Note: the PDK is modified. The flow below ran on IHP SG13G2 with a modified .lib file, in which the cells' delays, pin capacitances and power were randomly rescaled. The results are therefore not those of the original IHP SG13G2. The other PDK files (.lef, .gds, wire RC) are unchanged.

$ cat config.mk
export PLATFORM = ihp-sg13g2
export DESIGN_NAME = dense_neuron_mac
export DESIGN_NICKNAME = d
export VERILOG_FILES = /design/src/rtl/dense_neuron_mac.sv
export SDC_FILE = /design/constraint.sdc
export NUM_CORES = 2
export LEC_CHECK = 0
export ABC_CLOCK_PERIOD_IN_PS = 11000
export BUFFER_PORTS_ARGS = -buffer_cell sg13g2_buf_4
export CAP_MARGIN = 20
export CORE_MARGIN = 20
export CORE_UTILIZATION = 50
export DETAILED_ROUTE_END_ITERATION = 12
export GPL_TIMING_DRIVEN = 0
export LIB_FILES = /design/modified/sg13g2_stdcell_typ_1p20V_25C.lib
export PLACE_DENSITY = 0.77
export SKIP_CTS_REPAIR_TIMING = 1
export SLEW_MARGIN = 10
export SYNTH_ARGS = -nofsm -noshare
export SYNTH_HDL_FRONTEND = slang
export SYNTH_SLANG_ARGS = --single-unit
$ cat constraint.sdc
create_clock -name clk -period 11 [get_ports clk]
set_clock_uncertainty 0.2 [all_clocks]
set_input_delay 2.2 -clock clk [delete_from_list [all_inputs] [get_ports clk]]
set_output_delay 2.2 -clock clk [all_outputs]
set_load 0.02 [all_outputs]
$ cat src/rtl/dense_neuron_mac.sv
// dense_neuron_mac
// Per-neuron multiply-accumulate stage ahead of the tanh activation LUT.
// Accepts a stream of (activation, weight) beats in signed Q(N-Q-1).Q,
// accumulates the Q-aligned products at ACC_W bits, adds the neuron bias on
// the terminating beat, saturates to N bits and holds the result on a
// valid/ready output until the activation stage takes it.
module dense_neuron_mac #(
  parameter int N      = 32,
  parameter int Q      = 16,
  parameter int ACC_W  = 48,
  parameter int MAX_IN = 64
) (
  input  logic         clk,
  input  logic         rst,
  input  logic         in_valid,
  output logic         in_ready,
  input  logic [N-1:0] in_data,
  input  logic [N-1:0] in_weight,
  input  logic         in_last,
  input  logic [N-1:0] bias,
  output logic         out_valid,
  input  logic         out_ready,
  output logic [N-1:0] out_data,
  output logic         out_sat,
  output logic         out_trunc
);

  typedef enum logic {
    ACCUM = 1'b0,
    HOLD  = 1'b1
  } state_t;

  // Beat counter only has to reach MAX_IN-1.
  localparam int CNT_W = (MAX_IN > 1) ? $clog2(MAX_IN) : 1;
  localparam logic [CNT_W-1:0] CNT_LAST = CNT_W'(MAX_IN - 1);

  // Two guard bits above the accumulator so acc + product + bias can never
  // wrap before the saturation compare.
  localparam int SUM_W = ACC_W + 2;
  localparam logic signed [SUM_W-1:0] SAT_POS = {{(SUM_W-N+1){1'b0}}, {(N-1){1'b1}}};
  localparam logic signed [SUM_W-1:0] SAT_NEG = {{(SUM_W-N+1){1'b1}}, {(N-1){1'b0}}};

  state_t                   r_state;
  logic                     r_in_ready;
  logic                     r_out_valid;
  logic signed [ACC_W-1:0]  r_acc;
  logic        [CNT_W-1:0]  r_cnt;
  logic        [N-1:0]      r_out_data;
  logic                     r_out_sat;
  logic                     r_out_trunc;

  logic signed [2*N-1:0]    w_prod_full;
  logic signed [2*N-1:0]    w_prod_shr;
  logic signed [ACC_W-1:0]  w_prod;
  logic signed [SUM_W-1:0]  w_sum;
  logic                     w_accept;
  logic                     w_term;
  logic                     w_pos_ovf;
  logic                     w_neg_ovf;
  logic        [N-1:0]      w_sat_data;

  // Full-precision product; both operands are signed so the multiply is
  // sign-extended to 2N bits before it is formed.
  assign w_prod_full = $signed(in_data) * $signed(in_weight);

  // Re-align to Q fractional bits; arithmetic shift floors toward -inf.
  assign w_prod_shr  = w_prod_full >>> Q;

  // NOTE: a part-select is always unsigned; assigning it to a signed net
  // restores the signed interpretation without changing the bits.
  assign w_prod      = w_prod_shr[ACC_W-1:0];

  assign w_accept    = in_valid && r_in_ready;
  assign w_term      = in_last || (r_cnt == CNT_LAST);

  // Final sum for the terminating beat, evaluated at guard width.
  assign w_sum = {{2{r_acc[ACC_W-1]}}, r_acc}
               + {{2{w_prod[ACC_W-1]}}, w_prod}
               + {{(SUM_W-N){bias[N-1]}}, bias};

  assign w_pos_ovf  = (w_sum > SAT_POS);
  assign w_neg_ovf  = (w_sum < SAT_NEG);
  assign w_sat_data = w_pos_ovf ? {1'b0, {(N-1){1'b1}}} :
                      w_neg_ovf ? {1'b1, {(N-1){1'b0}}} :
                                  w_sum[N-1:0];

  // Neuron FSM: accumulate beats in ACCUM, present the result in HOLD.
  // NOTE: every state register uses non-blocking assignment so all of them
  // update together from values sampled before the edge.
  always_ff @(posedge clk) begin
    if (rst) begin
      r_state     <= ACCUM;
      r_in_ready  <= 1'b1;
      r_out_valid <= 1'b0;
      r_acc       <= '0;
      r_cnt       <= '0;
      r_out_data  <= '0;
      r_out_sat   <= 1'b0;
      r_out_trunc <= 1'b0;
    end else begin
      case (r_state)
        ACCUM: begin
          if (w_accept) begin
            if (w_term) begin
              r_out_data  <= w_sat_data;
              r_out_sat   <= w_pos_ovf || w_neg_ovf;
              r_out_trunc <= !in_last;
              r_acc       <= '0;
              r_cnt       <= '0;
              r_in_ready  <= 1'b0;
              r_out_valid <= 1'b1;
              r_state     <= HOLD;
            end else begin
              r_acc <= r_acc + w_prod;
              r_cnt <= r_cnt + 1'b1;
            end
          end
        end
        HOLD: begin
          if (out_ready) begin
            r_in_ready  <= 1'b1;
            r_out_valid <= 1'b0;
            r_state     <= ACCUM;
          end
        end
        default: begin
          r_in_ready  <= 1'b1;
          r_out_valid <= 1'b0;
          r_state     <= ACCUM;
        end
      endcase
    end
  end

  assign in_ready  = r_in_ready;
  assign out_valid = r_out_valid;
  assign out_data  = r_out_data;
  assign out_sat   = r_out_sat;
  assign out_trunc = r_out_trunc;

endmodule

$ cat ihp-sg13g2_excerpts/config.mk
# From ihp-sg13g2/config.mk (excerpt)
# A value set with ?= is a default, which the design's own settings replace.
export DONT_USE_CELLS += \
sg13g2_lgcp_1 \
sg13g2_sighold \
sg13g2_slgcp_1 \
sg13g2_dfrbp_2
export MIN_ROUTING_LAYER    ?= Metal2
export MAX_ROUTING_LAYER    ?= Metal5
$ cat ihp-sg13g2_excerpts/tech.lef
# From ihp-sg13g2/lef/sg13g2_tech.lef (excerpt)
LAYER Metal1
  TYPE ROUTING ;
  DIRECTION HORIZONTAL ;
  PITCH 0.42 ;
  WIDTH 0.16 ;
END Metal1
LAYER Metal2
  TYPE ROUTING ;
  DIRECTION VERTICAL ;
  PITCH 0.48 ;
  WIDTH 0.20 ;
END Metal2
LAYER Metal3
  TYPE ROUTING ;
  DIRECTION HORIZONTAL ;
  PITCH 0.42 ;
  WIDTH 0.20 ;
END Metal3
LAYER Metal4
  TYPE ROUTING ;
  DIRECTION VERTICAL ;
  PITCH 0.48 ;
  WIDTH 0.20 ;
END Metal4
LAYER Metal5
  TYPE ROUTING ;
  DIRECTION HORIZONTAL ;
  PITCH 0.42 ;
  WIDTH 0.20 ;
END Metal5
# From ihp-sg13g2/lef/sg13g2_stdcell.lef (excerpt)
SITE CoreSite
  CLASS CORE ;
  SIZE 0.48 BY 3.78 ;
END CoreSite
$ cat ihp-sg13g2_excerpts/setRC.tcl
# From ihp-sg13g2/setRC.tcl (excerpt)
# kohm/um and pF/um, for estimates until the routed wires are extracted.
set_layer_rc -layer Metal2 -resistance 2.53519E-03 -capacitance 1.69121E-04
set_layer_rc -layer Metal3 -resistance 1.54329E-03 -capacitance 1.82832E-04
set_layer_rc -layer Metal4 -resistance 6.31424E-04 -capacitance 1.66454E-04
set_layer_rc -layer Metal5 -resistance 6.84051E-04 -capacitance 8.57431E-05
set_wire_rc -signal -resistance 2.07259E-03 -capacitance 1.73072E-04
set_wire_rc -clock -resistance 2.48603E-03 -capacitance 1.44812E-04
$ cat ihp-sg13g2_excerpts/modified/cells.lib
/* Modified .lib (not the original IHP SG13G2 values) */
/* An excerpt, not the whole library; the values are the modified ones that the flow read. It holds,
   for a selection of cell families, the type with the most instances after synthesis. It also
   covers part of the worst setup path after layout. Some of that path's arcs have their delay
   table, with only the index points near the path's slews and loads. Where several tables fit an
   arc's edges, the slowest sets its delay; tables that set no delay on this path are left out.
   Further tables are examples, with their first few index points only. Everything else is left out.
   */
/* /design/modified/sg13g2_stdcell_typ_1p20V_25C.lib (modified) */
library (sg13g2_stdcell_typ_1p20V_25C) {
  delay_model : table_lookup;
  capacitive_load_unit (1,pf);
  leakage_power_unit : "1pW";
  time_unit : "1ns";
  voltage_unit : "1V";
  input_threshold_pct_fall : 50;
  input_threshold_pct_rise : 50;
  nom_voltage : 1.2;
  output_threshold_pct_fall : 50;
  output_threshold_pct_rise : 50;
  slew_lower_threshold_pct_fall : 20;
  slew_lower_threshold_pct_rise : 20;
  slew_upper_threshold_pct_fall : 80;
  slew_upper_threshold_pct_rise : 80;
  power_lut_template (POWER_7x7ds1) {
    variable_1 : input_transition_time;
    variable_2 : total_output_net_capacitance;
  }
  lu_table_template (TIMING_DELAY_7x7ds1) {
    variable_1 : input_net_transition;
    variable_2 : total_output_net_capacitance;
  }
  cell (sg13g2_a21o_1) {
    area : 12.7008;
    pin (X) {
      direction : "output";
      function : "((A1*A2)+B1)";
      timing () {
        related_pin : "B1";
        timing_sense : positive_unate;
        timing_type : combinational;
        when : "(A1 * !A2)";
        cell_rise (TIMING_DELAY_7x7ds1) {
          index_1 ("0.0186, 0.0966, 0.174");
          index_2 ("0.001, 0.0234");
          values ( \
            "0.0565965, 0.127525", \
            "0.093035, 0.165633", \
            "0.115774, 0.190869" \
          );
        }
      }
    }
    pin (A1) {
      direction : "input";
      capacitance : 0.00293499;
      rise_capacitance : 0.00292678;
      fall_capacitance : 0.00294321;
    }
    pin (A2) {
      direction : "input";
      capacitance : 0.00303193;
      rise_capacitance : 0.0030795;
      fall_capacitance : 0.00298434;
    }
    pin (B1) {
      direction : "input";
      capacitance : 0.00284216;
      rise_capacitance : 0.00291164;
      fall_capacitance : 0.00277269;
    }
  }
  cell (sg13g2_a21oi_1) {
    area : 9.072;
    cell_leakage_power : 140.807;
    pin (Y) {
      direction : "output";
      function : "!((A1*A2)+B1)";
    }
    pin (A1) {
      direction : "input";
      capacitance : 0.00325503;
      rise_capacitance : 0.00322479;
      fall_capacitance : 0.00328527;
    }
    pin (A2) {
      direction : "input";
      capacitance : 0.00329345;
      rise_capacitance : 0.00334349;
      fall_capacitance : 0.00324341;
    }
    pin (B1) {
      direction : "input";
      capacitance : 0.00310855;
      rise_capacitance : 0.0031847;
      fall_capacitance : 0.00303241;
    }
  }
  cell (sg13g2_and2_1) {
    area : 9.072;
    cell_leakage_power : 118.345;
    pin (X) {
      direction : "output";
      function : "(A*B)";
      timing () {
        related_pin : "A";
        timing_sense : positive_unate;
        timing_type : combinational;
        cell_rise (TIMING_DELAY_7x7ds1) {
          index_1 ("0.0186, 0.0966");
          index_2 ("0.001, 0.0234, 0.039");
          values ( \
            "0.0464082, 0.0945574, 0.125149", \
            "0.068941, 0.117772, 0.14831" \
          );
        }
      }
    }
    pin (A) {
      direction : "input";
      capacitance : 0.00277139;
      rise_capacitance : 0.00277336;
      fall_capacitance : 0.00276941;
    }
    pin (B) {
      direction : "input";
      capacitance : 0.00276437;
      rise_capacitance : 0.00282256;
      fall_capacitance : 0.00270619;
    }
  }
  cell (sg13g2_buf_1) {
    area : 7.2576;
    cell_leakage_power : 92.6663;
    pin (X) {
      direction : "output";
      function : "A";
      timing () {
        related_pin : "A";
        timing_sense : positive_unate;
        timing_type : combinational;
        cell_rise (TIMING_DELAY_7x7ds1) {
          index_1 ("0.174, 0.3294");
          index_2 ("0.001, 0.0234, 0.039");
          values ( \
            "0.121432, 0.199811, 0.250781", \
            "0.155502, 0.237164, 0.288038" \
          );
        }
      }
    }
    pin (A) {
      direction : "input";
      capacitance : 0.00264817;
      rise_capacitance : 0.00268249;
      fall_capacitance : 0.00261384;
    }
  }
  cell (sg13g2_buf_16) {
    area : 45.36;
    pin (X) {
      direction : "output";
      function : "A";
      timing () {
        related_pin : "A";
        timing_sense : positive_unate;
        timing_type : combinational;
        cell_fall (TIMING_DELAY_7x7ds1) {
          index_1 ("0.0186, 0.0966");
          index_2 ("0.001, 0.3744, 0.624");
          values ( \
            "0.0738538, 0.151585, 0.193415", \
            "0.117184, 0.196429, 0.238156" \
          );
        }
      }
    }
    pin (A) {
      direction : "input";
      capacitance : 0.0199484;
      rise_capacitance : 0.0202829;
      fall_capacitance : 0.0196139;
    }
  }
  cell (sg13g2_buf_2) {
    area : 9.072;
    pin (X) {
      direction : "output";
      function : "A";
      timing () {
        related_pin : "A";
        timing_sense : positive_unate;
        timing_type : combinational;
        cell_fall (TIMING_DELAY_7x7ds1) {
          index_1 ("0.0186, 0.0966");
          index_2 ("0.001, 0.0468");
          values ( \
            "0.0714258, 0.143405", \
            "0.113875, 0.187374" \
          );
        }
      }
    }
    pin (A) {
      direction : "input";
      capacitance : 0.00306453;
      rise_capacitance : 0.00311571;
      fall_capacitance : 0.00301336;
    }
  }
  cell (sg13g2_dfrbpq_1) {
    area : 48.9888;
    cell_leakage_power : 745.353;
    pin (Q) {
      direction : "output";
      function : "IQ";
      timing () {
        related_pin : "CLK";
        timing_sense : non_unate;
        timing_type : rising_edge;
        cell_rise (TIMING_DELAY_7x7ds1) {
          index_1 ("0.0186, 0.0966, 0.174");
          index_2 ("0.001, 0.0234, 0.039");
          values ( \
            "0.168817, 0.23928, 0.286062", \
            "0.209394, 0.280478, 0.327385", \
            "0.237116, 0.30807, 0.354965" \
          );
        }
      }
    }
    pin (CLK) {
      direction : "input";
      capacitance : 0.0026035;
      rise_capacitance : 0.00279119;
      fall_capacitance : 0.00238453;
    }
    pin (D) {
      direction : "input";
      capacitance : 0.00133444;
      rise_capacitance : 0.00132496;
      fall_capacitance : 0.00134394;
    }
    pin (RESET_B) {
      direction : "input";
      capacitance : 0.00478146;
      rise_capacitance : 0.00479079;
      fall_capacitance : 0.00477368;
    }
    ff (IQ,IQN) {
      clear : "RESET_B'";
      clocked_on : "CLK";
      next_state : "D";
    }
  }
  cell (sg13g2_inv_1) {
    area : 5.4432;
    cell_leakage_power : 74.3438;
    pin (Y) {
      direction : "output";
      function : "!(A)";
      timing () {
        related_pin : "A";
        timing_sense : negative_unate;
        timing_type : combinational;
        cell_rise (TIMING_DELAY_7x7ds1) {
          index_1 ("0.0186, 0.0966, 0.174");
          index_2 ("0.001, 0.0234, 0.039");
          values ( \
            "0.0220042, 0.0908397, 0.137107", \
            "0.0426217, 0.136296, 0.184406", \
            "0.0529215, 0.172302, 0.226024" \
          );
        }
      }
    }
    pin (A) {
      direction : "input";
      capacitance : 0.0030395;
      rise_capacitance : 0.00309435;
      fall_capacitance : 0.00298465;
    }
  }
  cell (sg13g2_mux2_1) {
    area : 18.144;
    cell_leakage_power : 246.339;
    pin (X) {
      direction : "output";
      function : "(!S*A0)+(S*A1)";
      timing () {
        related_pin : "A0";
        timing_sense : positive_unate;
        timing_type : combinational;
        cell_rise (TIMING_DELAY_7x7ds1) {
          index_1 ("0.0186, 0.0966, 0.174");
          index_2 ("0.001, 0.0234, 0.039");
          values ( \
            "0.055989, 0.106037, 0.137495", \
            "0.081157, 0.13144, 0.162967", \
            "0.0982836, 0.1492, 0.180828" \
          );
        }
      }
    }
    pin (A0) {
      direction : "input";
      capacitance : 0.00261372;
      rise_capacitance : 0.00265363;
      fall_capacitance : 0.0025738;
    }
    pin (A1) {
      direction : "input";
      capacitance : 0.00271153;
      rise_capacitance : 0.00275129;
      fall_capacitance : 0.00267178;
    }
    pin (S) {
      direction : "input";
      capacitance : 0.00474729;
      rise_capacitance : 0.00479079;
      fall_capacitance : 0.00470379;
    }
  }
  cell (sg13g2_nand2_1) {
    area : 7.2576;
    cell_leakage_power : 96.6823;
    pin (Y) {
      direction : "output";
      function : "!(A*B)";
      timing () {
        related_pin : "A";
        timing_sense : negative_unate;
        timing_type : combinational;
        cell_rise (TIMING_DELAY_7x7ds1) {
          index_1 ("0.0186, 0.0966");
          index_2 ("0.001, 0.0234, 0.039");
          values ( \
            "0.0220365, 0.0842545, 0.126193", \
            "0.0423944, 0.125628, 0.169062" \
          );
        }
      }
      internal_power () {
        related_pin : "B";
        rise_power (POWER_7x7ds1) {
          index_1 ("0.0186, 0.0966, 0.174");
          index_2 ("0.001, 0.0234");
          values ( \
            "0.00147698, 0.00158869", \
            "0.00136147, 0.00148561", \
            "0.00144956, 0.00143892" \
          );
        }
      }
    }
    pin (A) {
      direction : "input";
      capacitance : 0.0024819;
      rise_capacitance : 0.00251777;
      fall_capacitance : 0.00244603;
    }
    pin (B) {
      direction : "input";
      capacitance : 0.00256118;
      rise_capacitance : 0.00266259;
      fall_capacitance : 0.00245977;
    }
  }
  cell (sg13g2_nor2_1) {
    area : 7.2576;
    cell_leakage_power : 79.6066;
    pin (Y) {
      direction : "output";
      function : "!(A+B)";
    }
    pin (A) {
      direction : "input";
      capacitance : 0.00352719;
      rise_capacitance : 0.00349413;
      fall_capacitance : 0.00356025;
    }
    pin (B) {
      direction : "input";
      capacitance : 0.00338611;
      rise_capacitance : 0.00347161;
      fall_capacitance : 0.00330059;
    }
  }
  cell (sg13g2_nor3_2) {
    area : 16.3296;
    pin (Y) {
      direction : "output";
      function : "!(A+B+C)";
      timing () {
        related_pin : "B";
        timing_sense : negative_unate;
        timing_type : combinational;
        cell_rise (TIMING_DELAY_7x7ds1) {
          index_1 ("0.0186, 0.0966");
          index_2 ("0.001, 0.0468");
          values ( \
            "0.077637, 0.323274", \
            "0.107092, 0.358186" \
          );
        }
      }
    }
    pin (A) {
      direction : "input";
      capacitance : 0.00668124;
      rise_capacitance : 0.00660494;
      fall_capacitance : 0.00675755;
    }
    pin (B) {
      direction : "input";
      capacitance : 0.00667209;
      rise_capacitance : 0.00667017;
      fall_capacitance : 0.00667399;
    }
    pin (C) {
      direction : "input";
      capacitance : 0.00646335;
      rise_capacitance : 0.00666205;
      fall_capacitance : 0.00626463;
    }
  }
  cell (sg13g2_o21ai_1) {
    area : 9.072;
    cell_leakage_power : 187.427;
    pin (Y) {
      direction : "output";
      function : "!((A1+A2)*B1)";
      timing () {
        related_pin : "A1";
        timing_sense : negative_unate;
        timing_type : combinational;
        cell_rise (TIMING_DELAY_7x7ds1) {
          index_1 ("0.0186, 0.0966, 0.174");
          index_2 ("0.001, 0.0234, 0.039, 0.0648");
          values ( \
            "0.0735256, 0.24599, 0.364082, 0.55882", \
            "0.104883, 0.281635, 0.400039, 0.595052", \
            "0.125272, 0.312142, 0.430979, 0.626222" \
          );
        }
      }
      internal_power () {
        related_pin : "B1";
        rise_power (POWER_7x7ds1) {
          index_1 ("0.0186, 0.0966, 0.174");
          index_2 ("0.001, 0.0234, 0.039");
          values ( \
            "0.0019678, 0.00256453, 0.00255567", \
            "0.00178959, 0.00229028, 0.00233556", \
            "0.00196188, 0.0021222, 0.00228064" \
          );
        }
      }
    }
    pin (A1) {
      direction : "input";
      capacitance : 0.0028321;
      rise_capacitance : 0.00290991;
      fall_capacitance : 0.00275429;
    }
    pin (A2) {
      direction : "input";
      capacitance : 0.0028061;
      rise_capacitance : 0.00296313;
      fall_capacitance : 0.00264907;
    }
    pin (B1) {
      direction : "input";
      capacitance : 0.00269609;
      rise_capacitance : 0.00277168;
      fall_capacitance : 0.0026205;
    }
  }
  cell (sg13g2_or2_1) {
    area : 9.072;
    cell_leakage_power : 85.0223;
    pin (X) {
      direction : "output";
      function : "(A+B)";
      timing () {
        related_pin : "A";
        timing_sense : positive_unate;
        timing_type : combinational;
        cell_rise (TIMING_DELAY_7x7ds1) {
          index_1 ("0.0186, 0.0966");
          index_2 ("0.001, 0.0234");
          values ( \
            "0.0620034, 0.134575", \
            "0.102883, 0.176031" \
          );
        }
      }
    }
    pin (A) {
      direction : "input";
      capacitance : 0.00281437;
      rise_capacitance : 0.0028036;
      fall_capacitance : 0.00282514;
    }
    pin (B) {
      direction : "input";
      capacitance : 0.00261872;
      rise_capacitance : 0.00267781;
      fall_capacitance : 0.00255961;
    }
  }
  cell (sg13g2_tiehi) {
    area : 7.2576;
    cell_leakage_power : 77.2279;
    pin (L_HI) {
      direction : "output";
      function : "1";
    }
  }
  cell (sg13g2_xnor2_1) {
    area : 14.5152;
    cell_leakage_power : 270.726;
    pin (Y) {
      direction : "output";
      function : "!(A^B)";
      internal_power () {
        related_pin : "B";
        rise_power (POWER_7x7ds1) {
          index_1 ("0.0186, 0.0966, 0.174");
          index_2 ("0.001, 0.0234");
          values ( \
            "0.00922741, 0.00918906", \
            "0.00883627, 0.00901914", \
            "0.00884274, 0.00903531" \
          );
        }
      }
    }
    pin (A) {
      direction : "input";
      capacitance : 0.00657749;
      rise_capacitance : 0.00661633;
      fall_capacitance : 0.00653866;
    }
    pin (B) {
      direction : "input";
      capacitance : 0.00595332;
      rise_capacitance : 0.00597824;
      fall_capacitance : 0.0059284;
    }
  }
  cell (sg13g2_xor2_1) {
    area : 14.5152;
    pin (X) {
      direction : "output";
      function : "(A^B)";
      timing () {
        related_pin : "A";
        timing_sense : positive_unate;
        timing_type : combinational;
        when : "!B";
        cell_fall (TIMING_DELAY_7x7ds1) {
          index_1 ("0.0186, 0.0966");
          index_2 ("0.001, 0.0234");
          values ( \
            "0.0613598, 0.104433", \
            "0.0816074, 0.12539" \
          );
        }
      }
    }
    pin (A) {
      direction : "input";
      capacitance : 0.00672197;
      rise_capacitance : 0.00680197;
      fall_capacitance : 0.00664195;
    }
    pin (B) {
      direction : "input";
      capacitance : 0.00600866;
      rise_capacitance : 0.00610362;
      fall_capacitance : 0.00591371;
    }
  }
}
Results with the modified .lib:
### The excerpt's cells in the synthesized netlist

Cells by type:

| cell | count | area of all instances (um^2) |
|---|---|---|
| nand2_1 | 1,890 | 13,716.9 |
| xnor2_1 | 1,808 | 26,243.5 |
| o21ai_1 | 1,242 | 11,267.4 |
| buf_1 | 912 | 6,618.9 |
| nor2_1 | 863 | 6,263.3 |
| a21oi_1 | 771 | 6,994.5 |
| xor2_1 | 567 | 8,230.1 |
| inv_1 | 362 | 1,970.4 |
| and2_1 | 324 | 2,939.3 |
| a21o_1 | 322 | 4,089.7 |
| or2_1 | 293 | 2,658.1 |
| buf_2 | 269 | 2,440.4 |
| dfrbpq_1 | 91 | 4,458.0 |
| mux2_1 | 57 | 1,034.2 |
| buf_16 | 24 | 1,088.6 |
| nor3_2 | 13 | 212.3 |
| tiehi | 1 | 7.3 |
| other types (26) | 1,890 | 22,250.2 |
| all cells | 11,699 | 122,483.1 |

### Worst setup path after layout, arc by arc

Extracted parasitics: loads include the wires, and delays are computed at the effective capacitance, not at the whole load.

| launch | value |
|---|---|
| path kind | in2reg |
| input arrival | 2.2000 ns |

Arc by arc:

| cell | pins | edge in and out | input wire delay (ns) | slew at the input (ns) | fanout | load capacitance (pF) | cell delay (ns) | output arrival (ns) |
|---|---|---|---|---|---|---|---|---|
| buf_16 | A -> X | fall -> fall | 0.0004 | 0.0008 | 3 | 0.0323 | 0.0703 | 2.2708 |
| buf_16 | A -> X | fall -> fall | 0.0006 | 0.0248 | 2 | 0.0266 | 0.0826 | 2.3540 |
| buf_16 | A -> X | fall -> fall | 0.0004 | 0.0246 | 8 | 0.0667 | 0.0899 | 2.4443 |
| buf_16 | A -> X | fall -> fall | 0.0036 | 0.0329 | 2 | 0.0318 | 0.0881 | 2.5360 |
| buf_16 | A -> X | fall -> fall | 0.0006 | 0.0260 | 8 | 0.0542 | 0.0886 | 2.6252 |
| buf_16 | A -> X | fall -> fall | 0.0017 | 0.0301 | 2 | 0.0283 | 0.0859 | 2.7128 |
| buf_16 | A -> X | fall -> fall | 0.0005 | 0.0252 | 8 | 0.0557 | 0.0887 | 2.8021 |
| buf_16 | A -> X | fall -> fall | 0.0009 | 0.0303 | 2 | 0.0294 | 0.0862 | 2.8892 |
| buf_16 | A -> X | fall -> fall | 0.0007 | 0.0254 | 3 | 0.0381 | 0.0852 | 2.9751 |
| xor2_1 | A -> X | fall -> fall | 0.0011 | 0.0270 | 1 | 0.0093 | 0.0794 | 3.0555 |
| nor3_2 | B -> Y | fall -> rise | 0.0001 | 0.0549 | 3 | 0.0236 | 0.2134 | 3.2690 |
| buf_1 | A -> X | rise -> rise | 0.0007 | 0.2164 | 2 | 0.0080 | 0.1554 | 3.4251 |
| (+51 left out) | - | - | - | - | - | - | - | - |
| a221oi_1 | C1 -> Y | rise -> fall | 0.0000 | 0.0979 | 1 | 0.0038 | 0.0636 | 10.9513 |
| buf_2 | A -> X | fall -> fall | 0.0000 | 0.0844 | 3 | 0.0194 | 0.1364 | 11.0877 |
| a22oi_1 | A1 -> Y | fall -> rise | 0.0004 | 0.0502 | 1 | 0.0087 | 0.1192 | 11.2074 |
| nor4_2 | D -> Y | rise -> fall | 0.0001 | 0.1218 | 2 | 0.0073 | 0.0752 | 11.2826 |
| o21ai_1 | A1 -> Y | fall -> rise | 0.0001 | 0.0639 | 1 | 0.0264 | 0.2887 | 11.5714 |
| buf_8 | A -> X | rise -> rise | 0.0009 | 0.3126 | 6 | 0.0310 | 0.1905 | 11.7628 |
| nor2_2 | A -> Y | rise -> fall | 0.0006 | 0.0484 | 2 | 0.0143 | 0.0634 | 11.8268 |
| buf_8 | A -> X | fall -> fall | 0.0002 | 0.0470 | 2 | 0.0570 | 0.1115 | 11.9385 |
| buf_16 | A -> X | fall -> fall | 0.0026 | 0.0430 | 3 | 0.0524 | 0.0979 | 12.0390 |
| buf_16 | A -> X | fall -> fall | 0.0010 | 0.0304 | 8 | 0.0620 | 0.0928 | 12.1328 |
| nor3_2 | A -> Y | fall -> rise | 0.0007 | 0.0318 | 1 | 0.0046 | 0.1082 | 12.2417 |
| a21o_1 | B1 -> X | rise -> rise | 0.0000 | 0.0905 | 1 | 0.0022 | 0.0940 | 12.3358 |

| at the end point | value |
|---|---|
| arrival | 12.3358 ns |
| required time | 10.9574 ns |
| slack | -1.3784 ns |

Results with the modified .lib:
==> flow_metrics.tcl <==
set metrics [dict create \
    grt_remaining_overflow 0 \
    synth_area_um2 122000 \
    hold_path.class "reg -> reg" \
    route.detailed.drc 0 \
    relSlewSlack 0.770 \
    grtUsageTotal 0.134 \
    globalplace.congestion 0.519 \
    cts_max_path_buffers 2 \
    max_freq_mhz 80.8 \
    ys_types 43 \
    cts_root_buf "buf_16" \
    dp_hpwl_um 273000 \
    final_max_slew_viol_count 0 \
    drive_gt1_frac 0.0938 \
    die_w_um 535 \
    antenna_cells 0 \
    fin_crit_sh 1.13 \
    die-area_um2 286000 \
    outcome "finished, violations left" \
    grt_pass1_vias 72200 \
    crit_fanout 8 \
    r2r_slack_ns 3.97 \
    fp.coreArea_um2 243000 \
    final-hold-violation-count 0 \
    nNetsFinal 12700 \
    slowest_stage "a221oi_1" \
    num_rows 130 \
    grt_max_degree 17 \
    netlist_instances 11700 \
    numCtsBuffers 17 \
    setup-violations-final 49 \
    via_per_inst 6.33 \
    synth_ff_type "dfrbpq_1" \
    cts.htree.levels 4 \
    rsz0062_at_grt "yes" \
    critPathCaptureType "flip-flop" \
    start_util 0.504 \
    die_h_um 535 \
    drt-pass1-iter-count 5 \
    drt-initial-drc-count 5912 \
    cts_tree "built" \
    clock_latency_ns 0.29 \
    num_tap_cells 0 \
    cp_data_arrival_time_ns 12.34 \
    io_pins 137 \
    wire_per_inst_um 25.4 \
    period_needed_ns 12.38 \
    dp.cells 12300 \
    antenna_found_initial 4 \
    worst_path_most_repeated_cell "buf_16" \
    synth-seq-area-share 0.0364 \
    port_buffers 61 \
    violations "fanout limit, setup timing" \
    fin_cells 12600 \
    grt_first_pass_wirelength_um 474000 \
    final_common_cell "nand2_1" \
    cp.required_ns 10.96 \
    area_growth_pct 8.61 \
    drt_wl_total_um 320000 \
    yosys_warnings 1 \
    ant_nets 0 \
    drv_fanout 1 \
    critical_path_class "in -> reg" \
    maxCapViolations 0 \
    clkSinkCount 91 \
    num_vias 79600 \
    crit_path_start_kind "primary input" \
    layout_common_cells "nand2_1 (1868), xnor2_1 (1808), buf_1 (1375)" \
    worst_pin_slew_ns 0.576 \
    ys_ff_latch 91 \
    slowest_delay_ns 0.41 \
    path_clk_slew_ns 0.03 \
    worst_slack_ns -1.38 \
    synth.avg_cell_area_um2 10.5 \
]
==> cell families (layout without fill, tap and decap cells) <==
group	after synthesis	after routing	synth area share
compound gates	2746	2746	0.224
xor+xnor	2375	2375	0.281
buf+inv	1845	2624	0.140
flops	91	91	0.0364
mux	57	57	0.00844
other cells	1	91	0.0000593
simple gates	4584	4584	0.310
==> layout make-up <==
class,instances,area [um^2]
fillers,14400,110000
repair buffers,798,8220
plain buffers,1433,15000
inverters,371,2060
flip-flops and latches,91,4460
multi-input cells,9762,102000
clock buffers,22,807
tie cells,91,660
==> path summary, 6_finish.rpt <==
check | startpoint | endpoint | cells after the start
max | in_weight[7] | out_data[13] | 75
min | out_trunc | out_trunc | 2
min reg2reg | out_trunc | out_trunc | 2
max reg2reg | r_acc[2] | out_data[13] | 50
==> sequential cells by signal (all words and copies together), names as in the netlist <==
register,count
r_state,1
r_cnt,6
in_ready,1
out_valid,1
out_data,32
r_acc,48
out_trunc,1
out_sat,1
==> cell usage after synthesis (32+ instances only) <==
cell | n | area, um^2
a21o_1 | 322 | 4090
a21oi_1 | 771 | 6990
a21oi_2 | 47 | 682
a221oi_1 | 127 | 1840
a22oi_1 | 235 | 2550
and2_1 | 324 | 2940
and3_1 | 52 | 660
and4_1 | 32 | 464
buf_1 | 912 | 6620
buf_2 | 269 | 2440
buf_4 | 157 | 2280
buf_8 | 112 | 2640
dfrbpq_1 | 91 | 4460
inv_1 | 362 | 1970
mux2_1 | 57 | 1030
nand2_1 | 1890 | 13700
nand2b_1 | 228 | 2070
nand3_1 | 249 | 2260
nand3b_1 | 34 | 432
nand4_1 | 148 | 1610
nor2_1 | 863 | 6260
nor2b_1 | 128 | 1160
nor3_1 | 189 | 1710
nor4_1 | 32 | 348
o21ai_1 | 1242 | 11300
or2_1 | 293 | 2660
or3_1 | 39 | 495
xnor2_1 | 1808 | 26200
xor2_1 | 567 | 8230
==> per-stage QoR <==
step                      area [um^2]  TNS (ns)  setup WS, ns  hold slack [ns]   util
after floorplan                123000         0         0.295            0.110      -
after global routing           133000    -77.89         -1.88            0.147  0.548
after detailed placement       127000   -160.72         -3.76            0.112  0.524
after CTS                      128000   -142.80         -3.46            0.123  0.528
after global placement         124000    -74.92         -1.91            0.107  0.511
final                          133000    -53.87         -1.38            0.122  0.548
==> worst max-delay path: cells and delay by family <==
family	cells	cell delay (ns)
compound gates	29	4.20
xor+xnor	4	0.52
buf+inv	24	2.82
simple gates	18	2.55
==> layer usage <==
metal | track usage | wire length [um]
Metal2 | 0.302 | 143000
Metal3 | 0.231 | 147000
Metal4 | 0.00927 | 27900
Metal5 | 0.00209 | 2280
Power is left out: the tool's default activity adds up to more than one toggle a clock period on the data nets, which glitch-free logic cannot reach.
